==> config.mk <==
export PLATFORM = asap7
export DESIGN_NAME = tx_serialiser
export DESIGN_NICKNAME = d
export VERILOG_FILES = /design/src/rtl/tx_serialiser.sv
export SDC_FILE = /design/constraint.sdc
export NUM_CORES = 1
export LEC_CHECK = 0
export BUFFER_PORTS_ARGS = -buffer_cell BUFx2_ASAP7_75t_R
export CORE_UTILIZATION = 52
export CORNER = TC
export DETAILED_ROUTE_END_ITERATION = 8
export HOLD_SLACK_MARGIN = 15.0
export PLACE_DENSITY = 0.79
export SLEW_MARGIN = 10
export SYNTH_ARGS = -nofsm -noshare
export SYNTH_HDL_FRONTEND = slang
export SYNTH_SLANG_ARGS = --single-unit
==> constraint.sdc <==
# times in ps, capacitances in fF
create_clock -name clk -period 230 [get_ports clk]
set_input_delay 11.5 -clock clk [delete_from_list [all_inputs] [get_ports clk]]
set_output_delay 11.5 -clock clk [all_outputs]
set_load 1 [all_outputs]
==> src/rtl/tx_serialiser.sv <==
// Byte-to-bit serialiser for the Tx path: takes bytes from the frame source and emits them
// LSB first to the bit encoder, with an optional odd parity bit after each full byte.
module tx_serialiser #(
  parameter bit PARITY_EN = 1'b1
) (
  input  logic       clk,
  input  logic       rst_n,
  input  logic [7:0] in_data,
  input  logic       in_data_valid,
  input  logic [2:0] in_data_bits,
  output logic       in_req,
  output logic       out_data,
  output logic       out_data_valid,
  input  logic       out_req
);

  localparam logic [1:0] StIdle   = 2'd0;
  localparam logic [1:0] StData   = 2'd1;
  localparam logic [1:0] StParity = 2'd2;

  logic [1:0] state_q, state_d;
  logic [7:0] shift_q, shift_d;
  logic [3:0] cnt_q, cnt_d;
  logic       full_q, full_d;
  logic       par_q, par_d;
  logic       out_data_q, out_data_d;
  logic       out_valid_q, out_valid_d;
  logic       in_req_q, in_req_d;

  logic       load;
  logic       end_of_byte;
  logic [3:0] load_cnt;

  // in_data_bits == 0 encodes a full 8-bit byte
  assign load_cnt = (in_data_bits == 3'd0) ? 4'd8 : {1'b0, in_data_bits};

  always_comb begin
    state_d     = state_q;
    shift_d     = shift_q;
    cnt_d       = cnt_q;
    full_d      = full_q;
    par_d       = par_q;
    out_data_d  = out_data_q;
    out_valid_d = out_valid_q;
    in_req_d    = 1'b0;
    load        = 1'b0;
    end_of_byte = 1'b0;

    unique case (state_q)
      StIdle: begin
        if (in_data_valid) begin
          load = 1'b1;
        end
      end
      StData: begin
        if (out_req) begin
          if (cnt_q > 4'd1) begin
            shift_d    = {1'b0, shift_q[7:1]};
            cnt_d      = cnt_q - 4'd1;
            par_d      = par_q ^ shift_q[0];
            out_data_d = shift_q[1];
          end else if (full_q && PARITY_EN) begin
            // par_q holds the XOR of the first seven bits; fold in the last one
            state_d    = StParity;
            cnt_d      = 4'd0;
            par_d      = par_q ^ shift_q[0];
            out_data_d = ~(par_q ^ shift_q[0]);
          end else begin
            end_of_byte = 1'b1;
          end
        end
      end
      StParity: begin
        if (out_req) begin
          end_of_byte = 1'b1;
        end
      end
      default: begin
        state_d     = StIdle;
        out_data_d  = 1'b0;
        out_valid_d = 1'b0;
      end
    endcase

    if (end_of_byte) begin
      if (in_data_valid) begin
        load = 1'b1;
      end else begin
        state_d     = StIdle;
        shift_d     = 8'd0;
        cnt_d       = 4'd0;
        full_d      = 1'b0;
        par_d       = 1'b0;
        out_data_d  = 1'b0;
        out_valid_d = 1'b0;
      end
    end

    if (load) begin
      state_d     = StData;
      shift_d     = in_data;
      cnt_d       = load_cnt;
      full_d      = (in_data_bits == 3'd0);
      par_d       = 1'b0;
      out_data_d  = in_data[0];
      out_valid_d = 1'b1;
      in_req_d    = 1'b1;
    end
  end

  always_ff @(posedge clk or negedge rst_n) begin
    if (!rst_n) begin
      state_q     <= StIdle;
      shift_q     <= 8'd0;
      cnt_q       <= 4'd0;
      full_q      <= 1'b0;
      par_q       <= 1'b0;
      out_data_q  <= 1'b0;
      out_valid_q <= 1'b0;
      in_req_q    <= 1'b0;
    end else begin
      state_q     <= state_d;
      shift_q     <= shift_d;
      cnt_q       <= cnt_d;
      full_q      <= full_d;
      par_q       <= par_d;
      out_data_q  <= out_data_d;
      out_valid_q <= out_valid_d;
      in_req_q    <= in_req_d;
    end
  end

  assign in_req         = in_req_q;
  assign out_data       = out_data_q;
  assign out_data_valid = out_valid_q;

`ifndef SYNTHESIS
  a_in_req_single : assert property (@(posedge clk) disable iff (!rst_n)
    in_req_q |=> !in_req_q);

  // Bit interface: output only moves on the edge after out_req while a bit is pending
  a_out_stable : assert property (@(posedge clk) disable iff (!rst_n)
    (out_valid_q && !out_req) |=> ($stable(out_data_q) && $stable(out_valid_q)));

  a_idle_quiet : assert property (@(posedge clk) disable iff (!rst_n)
    (!out_valid_q && !in_data_valid) |=> (!out_valid_q && !out_data_q));

  a_idle_data_zero : assert property (@(posedge clk) disable iff (!rst_n)
    !out_valid_q |-> !out_data_q);
`endif

endmodule
======== Word-level counts from Yosys, hierarchy flattened ========
Cells that the tools add are included.
storage, ports and cells
  bits in registers ....................... 19
  latch bits .............................. 0
  RAM bits ................................ 0
  memory bits (read-only) ................. 0
  bits of input ports ..................... 15
  output and inout bits ................... 3
  word-level logic and storage cells ...... 73
  memories kept ........................... 0
cells by class
  add/sub/neg operators ................... 1
  multiply operators ...................... 0
  divide/modulo/power cells ............... 0
  $lt $le $gt $ge ......................... 1
  eq/ne operators ......................... 3
  shifts and indexed selects .............. 0
  mux-type cells .......................... 52
  bitwise gates (word level) .............. 2
  reduce and logical (&&, ||, !) cells .... 6
operators with widths
  kind                                                                     count
  8-bit 2-to-1 mux                                                         6
  4-bit 2-to-1 mux                                                         8
  1-bit 2-to-1 mux                                                         29
  2-bit 2-to-1 mux                                                         6
  4-bit by 1-bit > comparator with 1-bit output, second input constant     1
  1-bit one-hot mux with 2 select lines                                    2
  2-bit one-hot mux with 2 select lines                                    1
  4-bit by 1-bit subtractor with 4-bit output, second input constant       1
  3-bit logical NOT                                                        1
  3-bit OR reduction                                                       1
  2-bit by 1-bit == test with 1-bit output, second input constant          1
  2-bit == test, second input constant                                     1
  2-bit logical NOT                                                        1
  2-bit by 1-bit inequality test with 1-bit output, second input constant  1
  2-bit AND reduction                                                      1
  2-bit nonzero test                                                       1
  2-bit OR reduction                                                       1
  1-bit inverter                                                           1
  1-bit XOR                                                                1

======== Logic depth before layout (Yosys ltp) ========
Gate-level depths: netlist of run 1.
  word-level depth ........................ 9
  gate-level depth with buffers ........... 6
  mapped depth without buffers ............ 4

======== Worst setup path before layout of run 1 ========
Ideal clock, no wire load.
  path kind ............................... reg2reg
  start point ............................. register cnt_q[1]
  end point ............................... register cnt_q[1]
  setup time .............................. 19.0 ps
  data arrival time ....................... 237.3 ps
  data required time ...................... 211.0 ps
  setup slack ............................. -26.3 ps
  cell stages (with the launch flop) ...... 7
  path buffers ............................ 2
  clock period less this slack ............ 256.3 ps
  cell sequence ........................... DFFASRHQNx1 > BUFx6f > AND4x2 > AND4x2 > BUFx6f > OA211x2 > AO31x2
between the ends
  word-level cells in the longest chain between the ends .. 7
  elaborated cells on any way between the ends .. 13
  those cells by class .................... add/sub (1); order compare (1); mux (11)
RTL lines
  what                                                                 RTL line  text
  start: declaration                                                   23        logic [3:0] cnt_q, cnt_d;
  start signal: assignment                                             124       cnt_q <= cnt_d;
  4-bit by 1-bit subtractor with 4-bit output (tied with other cells)  59        cnt_d = cnt_q - 4'd1;
  4-bit 2-to-1 mux                                                     57        if (cnt_q > 4'd1) begin
  4-bit 2-to-1 mux                                                     56        if (out_req) begin
  4-bit 2-to-1 mux                                                     49        unique case (state_q)
  4-bit 2-to-1 mux                                                     86        if (in_data_valid) begin
  4-bit 2-to-1 mux                                                     85        if (end_of_byte) begin
  4-bit 2-to-1 mux *                                                   99        if (load) begin
  via cnt_d[1]                                                         23
The timed path passes the listed nets; every way through them passes the cells marked *.
A chain may end at the register's enable or synchronous reset.

======== Worst setup path after layout of run 1 ========
  start point ............................. register cnt_q[2]
  end point ............................... register out_valid_q, in the netlist out_data_valid
between the ends
  word-level cells in the longest chain between the ends .. 6
  elaborated cells on any way between the ends .. 7
  those cells by class .................... order compare (1); mux (6)
RTL lines
  what                                             RTL line  text
  4-bit by 1-bit > comparator with 1-bit output *  57
  1-bit 2-to-1 mux *                               57
  1-bit 2-to-1 mux *                               56
  1-bit one-hot mux with 2 select lines *          49
  1-bit 2-to-1 mux                                 85
  1-bit 2-to-1 mux *                               99
  via out_valid_d                                  27        logic out_valid_q, out_valid_d;
  end signal: assignment                           128       out_valid_q <= out_valid_d;
  end: declaration                                 27
Marks and branches as above.

==> results_dict.tcl, run 1 <==
set metrics [dict create \
    via_per_inst 6.167 \
    grt_pass1_wl_microns 638 \
    numPortBuffers 17 \
    hold_path.class "in2reg" \
    p_per_area_nw_per_um2 23700 \
    ios 18 \
    cts_tree "built" \
    post_drt_wl_per_cell_microns 1.561 \
    layout_commonest_cell "BUFx2" \
    clockBufferDepth 2 \
    gr-usage-all-layers_pct 8.016 \
    worst_setup_path_end_kind "register" \
    synth_seq_area_share_pct 38.81 \
    clock-sinks 19 \
    synth_area_sq_um 18.56 \
    grt_pass1_vias 1480 \
    placementRows 21 \
    post-route-min-period_ps 245.3 \
    cts-root-buf "BUFx2" \
    layout.nets 213 \
    critPathLaunchType "register" \
    outcome "finished with violations" \
    dp_cells 214 \
    wl_m3_microns 195 \
    synth_comb_area_leader "compound AO/OA/AOI/OAI gates" \
    tightestPinTransition_ps 84.81 \
    rsz0062_at_grt "true" \
    drive_above_1_share_pct 51.78 \
    maxSlewViolCount 0 \
    route.m4.wl_microns 30 \
    vias 1474 \
    most-common-layout-cells "42 x BUFx2, 19 x DFFASRHQNx1, 19 x TIEHIx1" \
    core_region_area_sq_um 33.68 \
    cts_buffers 3 \
    synth_fa_ha_area_share_pct 0 \
    setup_violations 18 \
    die-area_sq_um 63.58 \
    fin_crit_sh_pct 106.6 \
    skew_ps 5.005 \
    synth_compound_area_share_pct 29.07 \
    hold_violations 0 \
    initial_core_util_pct 55.11 \
    crit_fanout 7 \
    dr.pass1.iters 3 \
    violations "setup timing" \
    htree_levels 1 \
    avgSynthCellArea_sq_um 0.1461 \
    dp.final_hpwl_microns 289.9 \
    worstSetupPathType "reg2reg" \
    peakVddDrop_uv 6029 \
    drt_iter0_markers 39 \
    synth_xor_area_share_pct 1.728 \
    clkTransAtPathRegs_ps 31 \
    leakagePower_uw 0.01938 \
    final.setup.worst_slack_ps -15.29 \
    num_antenna_cells 0 \
    fin_cells 239 \
    wl_microns 373 \
    clk_latency_ps 47 \
    total_power_uw 586.3 \
    grt_max_degree 20 \
    die_w_microns 7.974 \
    ys.flop_type "DFFASRHQNx1" \
    max_clock_freq_mhz 4077 \
    synth_cells 127 \
    cp.required_ps 262 \
    cts_setup_buffers 0 \
    fin_tns_setup_ps -173.8 \
    wl_m2_microns 132 \
    ys_async_sr_fraction_pct 100.0 \
    ys_ff_latch 19 \
    drtAntennaViolNets 0 \
    drc_errors 0 \
    ys_warn_count 1 \
    drv_cap 0 \
    place_congestion 0.4925 \
    area_growth_pct 33.31 \
    synth_cell_types 32 \
    cp_data_arrival_time_ps 277 \
    overflow 0 \
    die_y_microns 7.974 \
    synth-simple-area-share_pct 19.72 \
    slew_headroom_pct 73.50 \
]
-- critical path: stages (launching register included) --
cell,delay [ps]
DFFASRHQNx1,68
AND4x2,44
AND4x2,51
OR2x2,35
AO32x2,32
-- where the power goes --
part | leakage (uW) | internal [uW] | switching, uW
combinational | 0.0161 | 201 | 162
sequential | 0.00304 | 145 | 31.0
clock | 0.000273 | 17.8 | 29.7
-- synthesized netlist by cell type (all sizes together) (2+ instances only) --
cell	instances	share of area [%]
AND2	3	1.4
OAI22	3	2.4
AND4	3	1.8
AO21	14	7.1
OR3	3	1.4
OA211	11	6.9
AND3	4	1.9
DFFASRHQN	19	39
NAND2	3	1.4
OR5	10	6.4
XOR2	2	1.7
OR2	2	0.94
BUF	14	7.9
OR4	3	1.8
AO31	2	2.5
OAI21	11	6.9
INV	11	2.6
AND5	2	1.3
-- final timing paths --
| path | from | endpoint | slack (ps) | depth (start not counted) |
|---|---|---|---|---|
| max reg2reg | cnt_q[2] | out_data_valid | -15 | 4 |
| min reg2reg | shift_q[7] | shift_q[7] | 67 | 2 |
| max | cnt_q[2] | out_data_valid | -15 | 4 |
| min | in_data[0] | out_data | 19 | 5 |
| min in group asynchronous | rst_n | shift_q[4] | 28 | 5 |
| max in group asynchronous | rst_n | cnt_q[1] | 171 | 5 |
-- stage by stage --
step	cell area [sq um]	hold WS (ps)	worst slack [ps]	utilization, %
3_3_place_gp	22.74	25.24	-5.852	67.53
2_1_floorplan	19.36	-9.663	-24.86	-
6_report	24.74	18.98	-15.29	73.46
5_1_grt	24.74	18.69	-22.32	73.46
3_5_place_dp	22.74	25.69	-9.848	67.53
4_1_cts	24.67	15.92	-15.16	73.25
-- layout make-up --
cell class	instances	area (sq um)
sequential	19	7.203
clock buffer	4	0.2916
multi-input combinational	82	9.375
timing repair buffer	62	5.336
inverter	11	0.4811
fill	178	8.938
tap	42	1.225
tie	19	0.8311
-- metal layers --
layer  part of all wire [%]  track usage [%]  vias up
M1                        -                -      596
M2                       35            16.46      795
M3                       52            18.03       70
M4                      8.0            2.049       13
M5                      3.8            2.443        0
M6                        0                0        0
M7                        0                0        -
-- flip-flops by register name (all words and copies together) (netlist names) --
| register | flops |
|---|---|
| shift_q | 8 |
| par_q | 1 |
| in_req | 1 |
| cnt_q | 4 |
| out_data | 1 |
| out_data_valid | 1 |
| state_q | 2 |
| full_q | 1 |
-- cells by family after synthesis --
logic type	after synthesis
compound gates	45
simple gates	35
buf+inv	25
flops	19
other cells	1
xor+xnor	2
-- repair_timing --
| item | CTS | global route |
|---|---|---|
| pin swaps | 8 | 6 |
| hold endpoints to repair | 33 | 2 |
| hold buffers | 20 | 1 |
| endpoints found under the setup margin | 16 | 18 |
| gates resized for setup | 3 | 0 |
Note: power is estimated with default switching activity, not from simulation.
==> run 2, diff against run 1 <==
- CORE_UTILIZATION: 52 -> 57
- PLACE_DENSITY: 0.79 -> 0.82
- clock period: 230 -> 260 ps (I/O delays scaled with it)
==> run 2 against run 1 <==
The flow now finishes without violations. Global-route usage shrank 0.35 points. Register-to-register slack gained 26 ps. Power shrank 19%. Wire length shrank 4.8%. First-iteration DRC count grew 10%. Fmax shrank 1.6%. Die area shrank 6.6%. Critical path depth is the same. Final cell count shrank 4.6%. Clock power shrank 11%. Sequential share of layout area grew 1.6 points. Combinational power shrank 23%. Largest cell class unchanged. Largest power group unchanged.
==> results_dict.tcl, run 2 (same netlist as run 1, synthesis figures left out) <==
set metrics [dict create \
    die_y_microns 7.706 \
    reg2regPathDepth 4 \
    clockBufferDepth 2 \
    wl_m3_microns 177 \
    rrSetupSlack_ps 11 \
    place_congestion 0.5033 \
    clkTransAtPathRegs_ps 35 \
    leakagePower_uw 0.01709 \
    total_power_uw 476.3 \
    post-route-min-period_ps 249.2 \
    slew_headroom_pct 72.27 \
    cts_tree "built" \
    hold_violations 0 \
    ff_latch_area_sq_um 7.203 \
    post_dp_cell_area_sq_um 21.52 \
    skew_ps 4.825 \
    final.setup.worst_slack_ps 10.83 \
    outcome "complete, no violations" \
    wl_m2_microns 120 \
    max_clock_freq_mhz 4013 \
    core_region_area_sq_um 30.62 \
    layout.nets 204 \
    layout_commonest_cell "BUFx2" \
    dpl_worst_slack_ps 14.38 \
    ios 18 \
    htree_levels 1 \
    hold_path.class "in2async" \
    crit_fanout 12 \
    drv_cap 0 \
    cp.required_ps 304 \
    clk_latency_ps 46 \
    maxSlewViolCount 0 \
    fin_tns_setup_ps 0 \
    numPortBuffers 17 \
    cp_data_arrival_time_ps 293 \
    die_w_microns 7.706 \
    final_area_sq_um 23.42 \
    worst_setup_path_end_kind "register" \
    dr.max_layer_used "M5" \
    reg2reg_to "shift_q[4]" \
    gr-usage-all-layers_pct 7.662 \
    post_drt_wl_per_cell_microns 1.557 \
    cts-root-buf "BUFx2" \
    setup_violations 0 \
    grt_max_degree 20 \
    cts_buffers 3 \
    reg_top3 "shift_q: 8 flops, cnt_q: 4 flops, state_q: 2 flops" \
    critPathLaunchType "register" \
    initial_core_util_pct 60.62 \
    p_per_area_nw_per_um2 20340 \
    most-common-layout-cells "43 x BUFx2, 19 x DFFASRHQNx1, 19 x TIEHIx1" \
    fin_crit_sh_pct 95.83 \
    drc_errors 0 \
    drive_above_1_share_pct 49.47 \
    via_per_inst 6.596 \
    num_antenna_cells 0 \
    cts_setup_buffers 0 \
    multi_input_area_sq_um 9.375 \
    fillers 149 \
    clock-sinks 19 \
    peakVddDrop_uv 11590 \
    overflow 0 \
    grt_pass1_vias 1379 \
    fin_cells 228 \
    placementRows 20 \
    area_growth_pct 26.16 \
    tightestPinTransition_ps 88.73 \
    drt_iter0_markers 43 \
    r2r_start "state_q[0]" \
    dr.pass1.iters 2 \
    vias 1504 \
    rsz0062_at_grt "false" \
    largest_reg_flops 8 \
    grt_pass1_wl_microns 584 \
    route.m4.wl_microns 41 \
    dp.final_hpwl_microns 257.7 \
    wl_microns 355 \
    regMostFlops "shift_q" \
    die-area_sq_um 59.38 \
    worstSetupPathType "reg2reg" \
    drtAntennaViolNets 0 \
    dp_cells 202 \
]
[run 2: changes by cell type in the layout (fill, tap and decap cells not counted), sizes merged]
cell	previous run	this run
BUF	66	57
[run 2: per-stage QoR]
stage | hold WS, ps | utilization [%]
floorplan | -8.163 | -
global placement | 26.46 | 70.29
detailed placement | 27.15 | 70.29
CTS | 15.34 | 74.57
global route | 19.22 | 76.48
finish | 15.99 | 76.48
[run 2: cell type report]
class,instances,area share [%]
tie cells,19,3.549
well taps,40,4.981
clock buffers,4,1.245
flip-flops and latches,19,30.76
repair buffers,53,17.37
inverters,11,2.055
multi-input cells,82,40.04
[run 2: critical path: stages, from the launching register on]
cell and delay, ps:
DFFASRHQNx1 84, AND3x1 35, AO31x2 39, NOR2x1 47, AO21x2 41
[run 2: report_power, final]
part           internal (uW)  leakage [uW]  switching (uW)  total [uW]
Clock                   15.7      0.000273            26.6        42.4
Combinational            143        0.0138             135         278
Sequential               128       0.00304            28.2         156
[run 2: repair_timing]
item                                   in CTS  in global routing
gates resized for setup                     0                  0
hold buffers                               14                  8
endpoints found under the hold margin      26                  8
[run 2: worst max path at each step]
stage / start / endpoint / slack [ps] / cells after the start
CTS: state_q[0] / shift_q[4] / 11 / 4
floorplan: cnt_q[1] / cnt_q[1] / 4 / 6
finish: state_q[0] / shift_q[4] / 11 / 4
global placement: state_q[0] / shift_q[7] / 17 / 4
global route: state_q[0] / shift_q[4] / 0.8 / 4
detailed placement: state_q[0] / shift_q[7] / 14 / 4
[run 2: layer usage]
metal | vias to the layer above | GRT usage, %
M7 | - | 0
M6 | 0 | 0
M5 | 0 | 2.718
M4 | 14 | 2.102
M3 | 97 | 15.81
M2 | 815 | 16.71
M1 | 578 | -
==> run 3, diff against run 2 <==
- CORE_UTILIZATION: 57 -> 62
- PLACE_DENSITY: 0.82 -> 0.88
- clock period: 260 -> 310 ps (I/O delays scaled with it)
==> run 3 against run 2 <==
Die area decreased by 6.0%. Largest power group unchanged. Core utilization increased by 3.7 points. Non-clock buffer count down 14. Highest routed layer unchanged. Flip-flop and latch count did not move. Worst hold slack better by 2.3 ps. Wire length is 5.4% higher. Global-route usage is 1.0 points higher. Clock-buffer cell count is the same. Clock power shrank 19%.
==> results_dict.tcl, run 3 (same netlist as run 1, synthesis figures left out) <==
set metrics [dict create \
    p_per_area_nw_per_um2 17390 \
    overflow 0 \
    die_y_microns 7.471 \
    maxSlewViolCount 0 \
    max_clock_freq_mhz 3398 \
    critPathLaunchType "register" \
    via_per_inst 7.000 \
    dp.final_hpwl_microns 265 \
    drtAntennaViolNets 0 \
    numPortBuffers 17 \
    clockBufferDepth 2 \
    fin_cells 212 \
    die-area_sq_um 55.82 \
    fillers 142 \
    cp.required_ps 352 \
    initial_core_util_pct 67.00 \
    clk_latency_ps 46 \
    drv_cap 0 \
    core_region_area_sq_um 27.70 \
    post_cts.resized_instances 0 \
    slew_headroom_pct 71.25 \
    final_area_sq_um 22.22 \
    area_growth_pct 19.72 \
    crit_chain "INVx1 > AND4x2 > NOR2x1 > AND2x2" \
    grt_max_degree 20 \
    layout_commonest_cell "BUFx2" \
    critPathTopFamily "simple AND/OR/NAND/NOR gates" \
    htree_levels 1 \
    cts-root-buf "BUFx2" \
    tightestPinTransition_ps 92.01 \
    post-route-min-period_ps 294.3 \
    outcome "complete, no violations" \
    placementRows 19 \
    setup_violations 0 \
    ios 18 \
    reg_top3 "shift_q: 8 flops, cnt_q: 4 flops, state_q: 2 flops" \
    grtUsagem3_pct 18.29 \
    place_congestion 0.4777 \
    cp_num_buf_inv 1 \
    clock-sinks 19 \
    final_util_pct 80.21 \
    leakagePower_uw 0.01564 \
    gr-usage-all-layers_pct 8.685 \
    rsz0062_at_grt "false" \
    cpPeakStageDelay_ps 89 \
    worst_setup_path_end_kind "register" \
    grt_pass1_vias 1397 \
    hold_violations 0 \
    wl_microns 374 \
    post_dp_cell_area_sq_um 20.76 \
    dr.pass1.iters 2 \
    cp_data_arrival_time_ps 336 \
    regMostFlops "shift_q" \
    cp_slowest_cell "DFFASRHQNx1" \
    crit_fanout 14 \
    hold_path.class "in2reg" \
    use_m2_pct 18.75 \
    peakVddDrop_uv 8392 \
    cts_tree "built" \
    dp_cells 192 \
    clkTransAtPathRegs_ps 31 \
    post_drt_wl_per_cell_microns 1.764 \
    num_antenna_cells 0 \
    skew_ps 4.009 \
    drt_iter0_markers 22 \
    most-common-layout-cells "37 x BUFx2, 19 x DFFASRHQNx1, 19 x TIEHIx1" \
    grt_pass1_wl_microns 637 \
    use_m4_pct 1.812 \
    die_w_microns 7.471 \
    worstSetupPathType "reg2reg" \
    cts_buffers 3 \
    largest_reg_flops 8 \
    grt-busiest-layer "M2" \
    fin_tns_setup_ps 0 \
    layout.nets 190 \
    drive_above_1_share_pct 45.40 \
    timing.hold.ws_ps 18.25 \
    drc_errors 0 \
    fin_crit_sh_pct 94.93 \
    vias 1484 \
]
==> run 3: changes by cell type in the layout (fill, tap and decap cells not counted) <==
cell,previous run,this run
BUFx2,43,37
BUFx3,14,6
==> run 3: worst paths after layout <==
kind	from	slack (ps)	end	cells past startpoint
min in group asynchronous	rst_n	20	shift_q[3]	4
setup / recovery	state_q[0]	16	par_q	4
max in group asynchronous	rst_n	262	full_q	4
hold reg to reg	shift_q[7]	67	shift_q[7]	2
hold / removal	in_data[2]	18	shift_q[2]	3
setup reg to reg	state_q[0]	16	par_q	4
==> run 3: power breakdown <==
| part | total (uW) | internal [uW] | switching (uW) |
|---|---|---|---|
| Sequential | 134 | 107 | 26.1 |
| Clock | 34.5 | 13.2 | 21.3 |
| Combinational | 218 | 108 | 111 |
==> run 3: tightest hold or removal path: cells and delay by family <==
family	cells	cell delay (ps)
AO/OA/AOI/OAI	2	54
buffers and inverters	1	15
==> run 3: routing by layer <==
layer | vias up | routed length, microns
M1 | 550 | -
M2 | 799 | 125
M3 | 116 | 196
M4 | 19 | 36
M5 | 0 | 15
M6 | 0 | 0
M7 | - | 0
==> run 3: area by class of cell <==
cell class                 instances  area, sq um  area share (%)
multi-input combinational         82        9.375           42.19
sequential                        19        7.203           32.41
timing repair buffer              39        2.931           13.19
tap                               38        1.108           4.987
tie                               19       0.8311           3.740
inverter                          11       0.4811           2.165
clock buffer                       4       0.2916           1.312
==> run 3: per-stage QoR <==
stage / power [uW] / setup WS (ps)
final: 386.4 / 15.72
after global routing: 400.5 / 9.712
after CTS: 384.3 / 23.21
after detailed placement: 346.3 / 26.11
after global placement: 340.9 / 33.51
after floorplan: 333.5 / 53.72
==> run 3: repair_timing <==
action	in CTS	in global routing
setup buffers	0	0
hold buffers	15	1
hold endpoints to repair	27	1
endpoints found under the setup margin	0	0
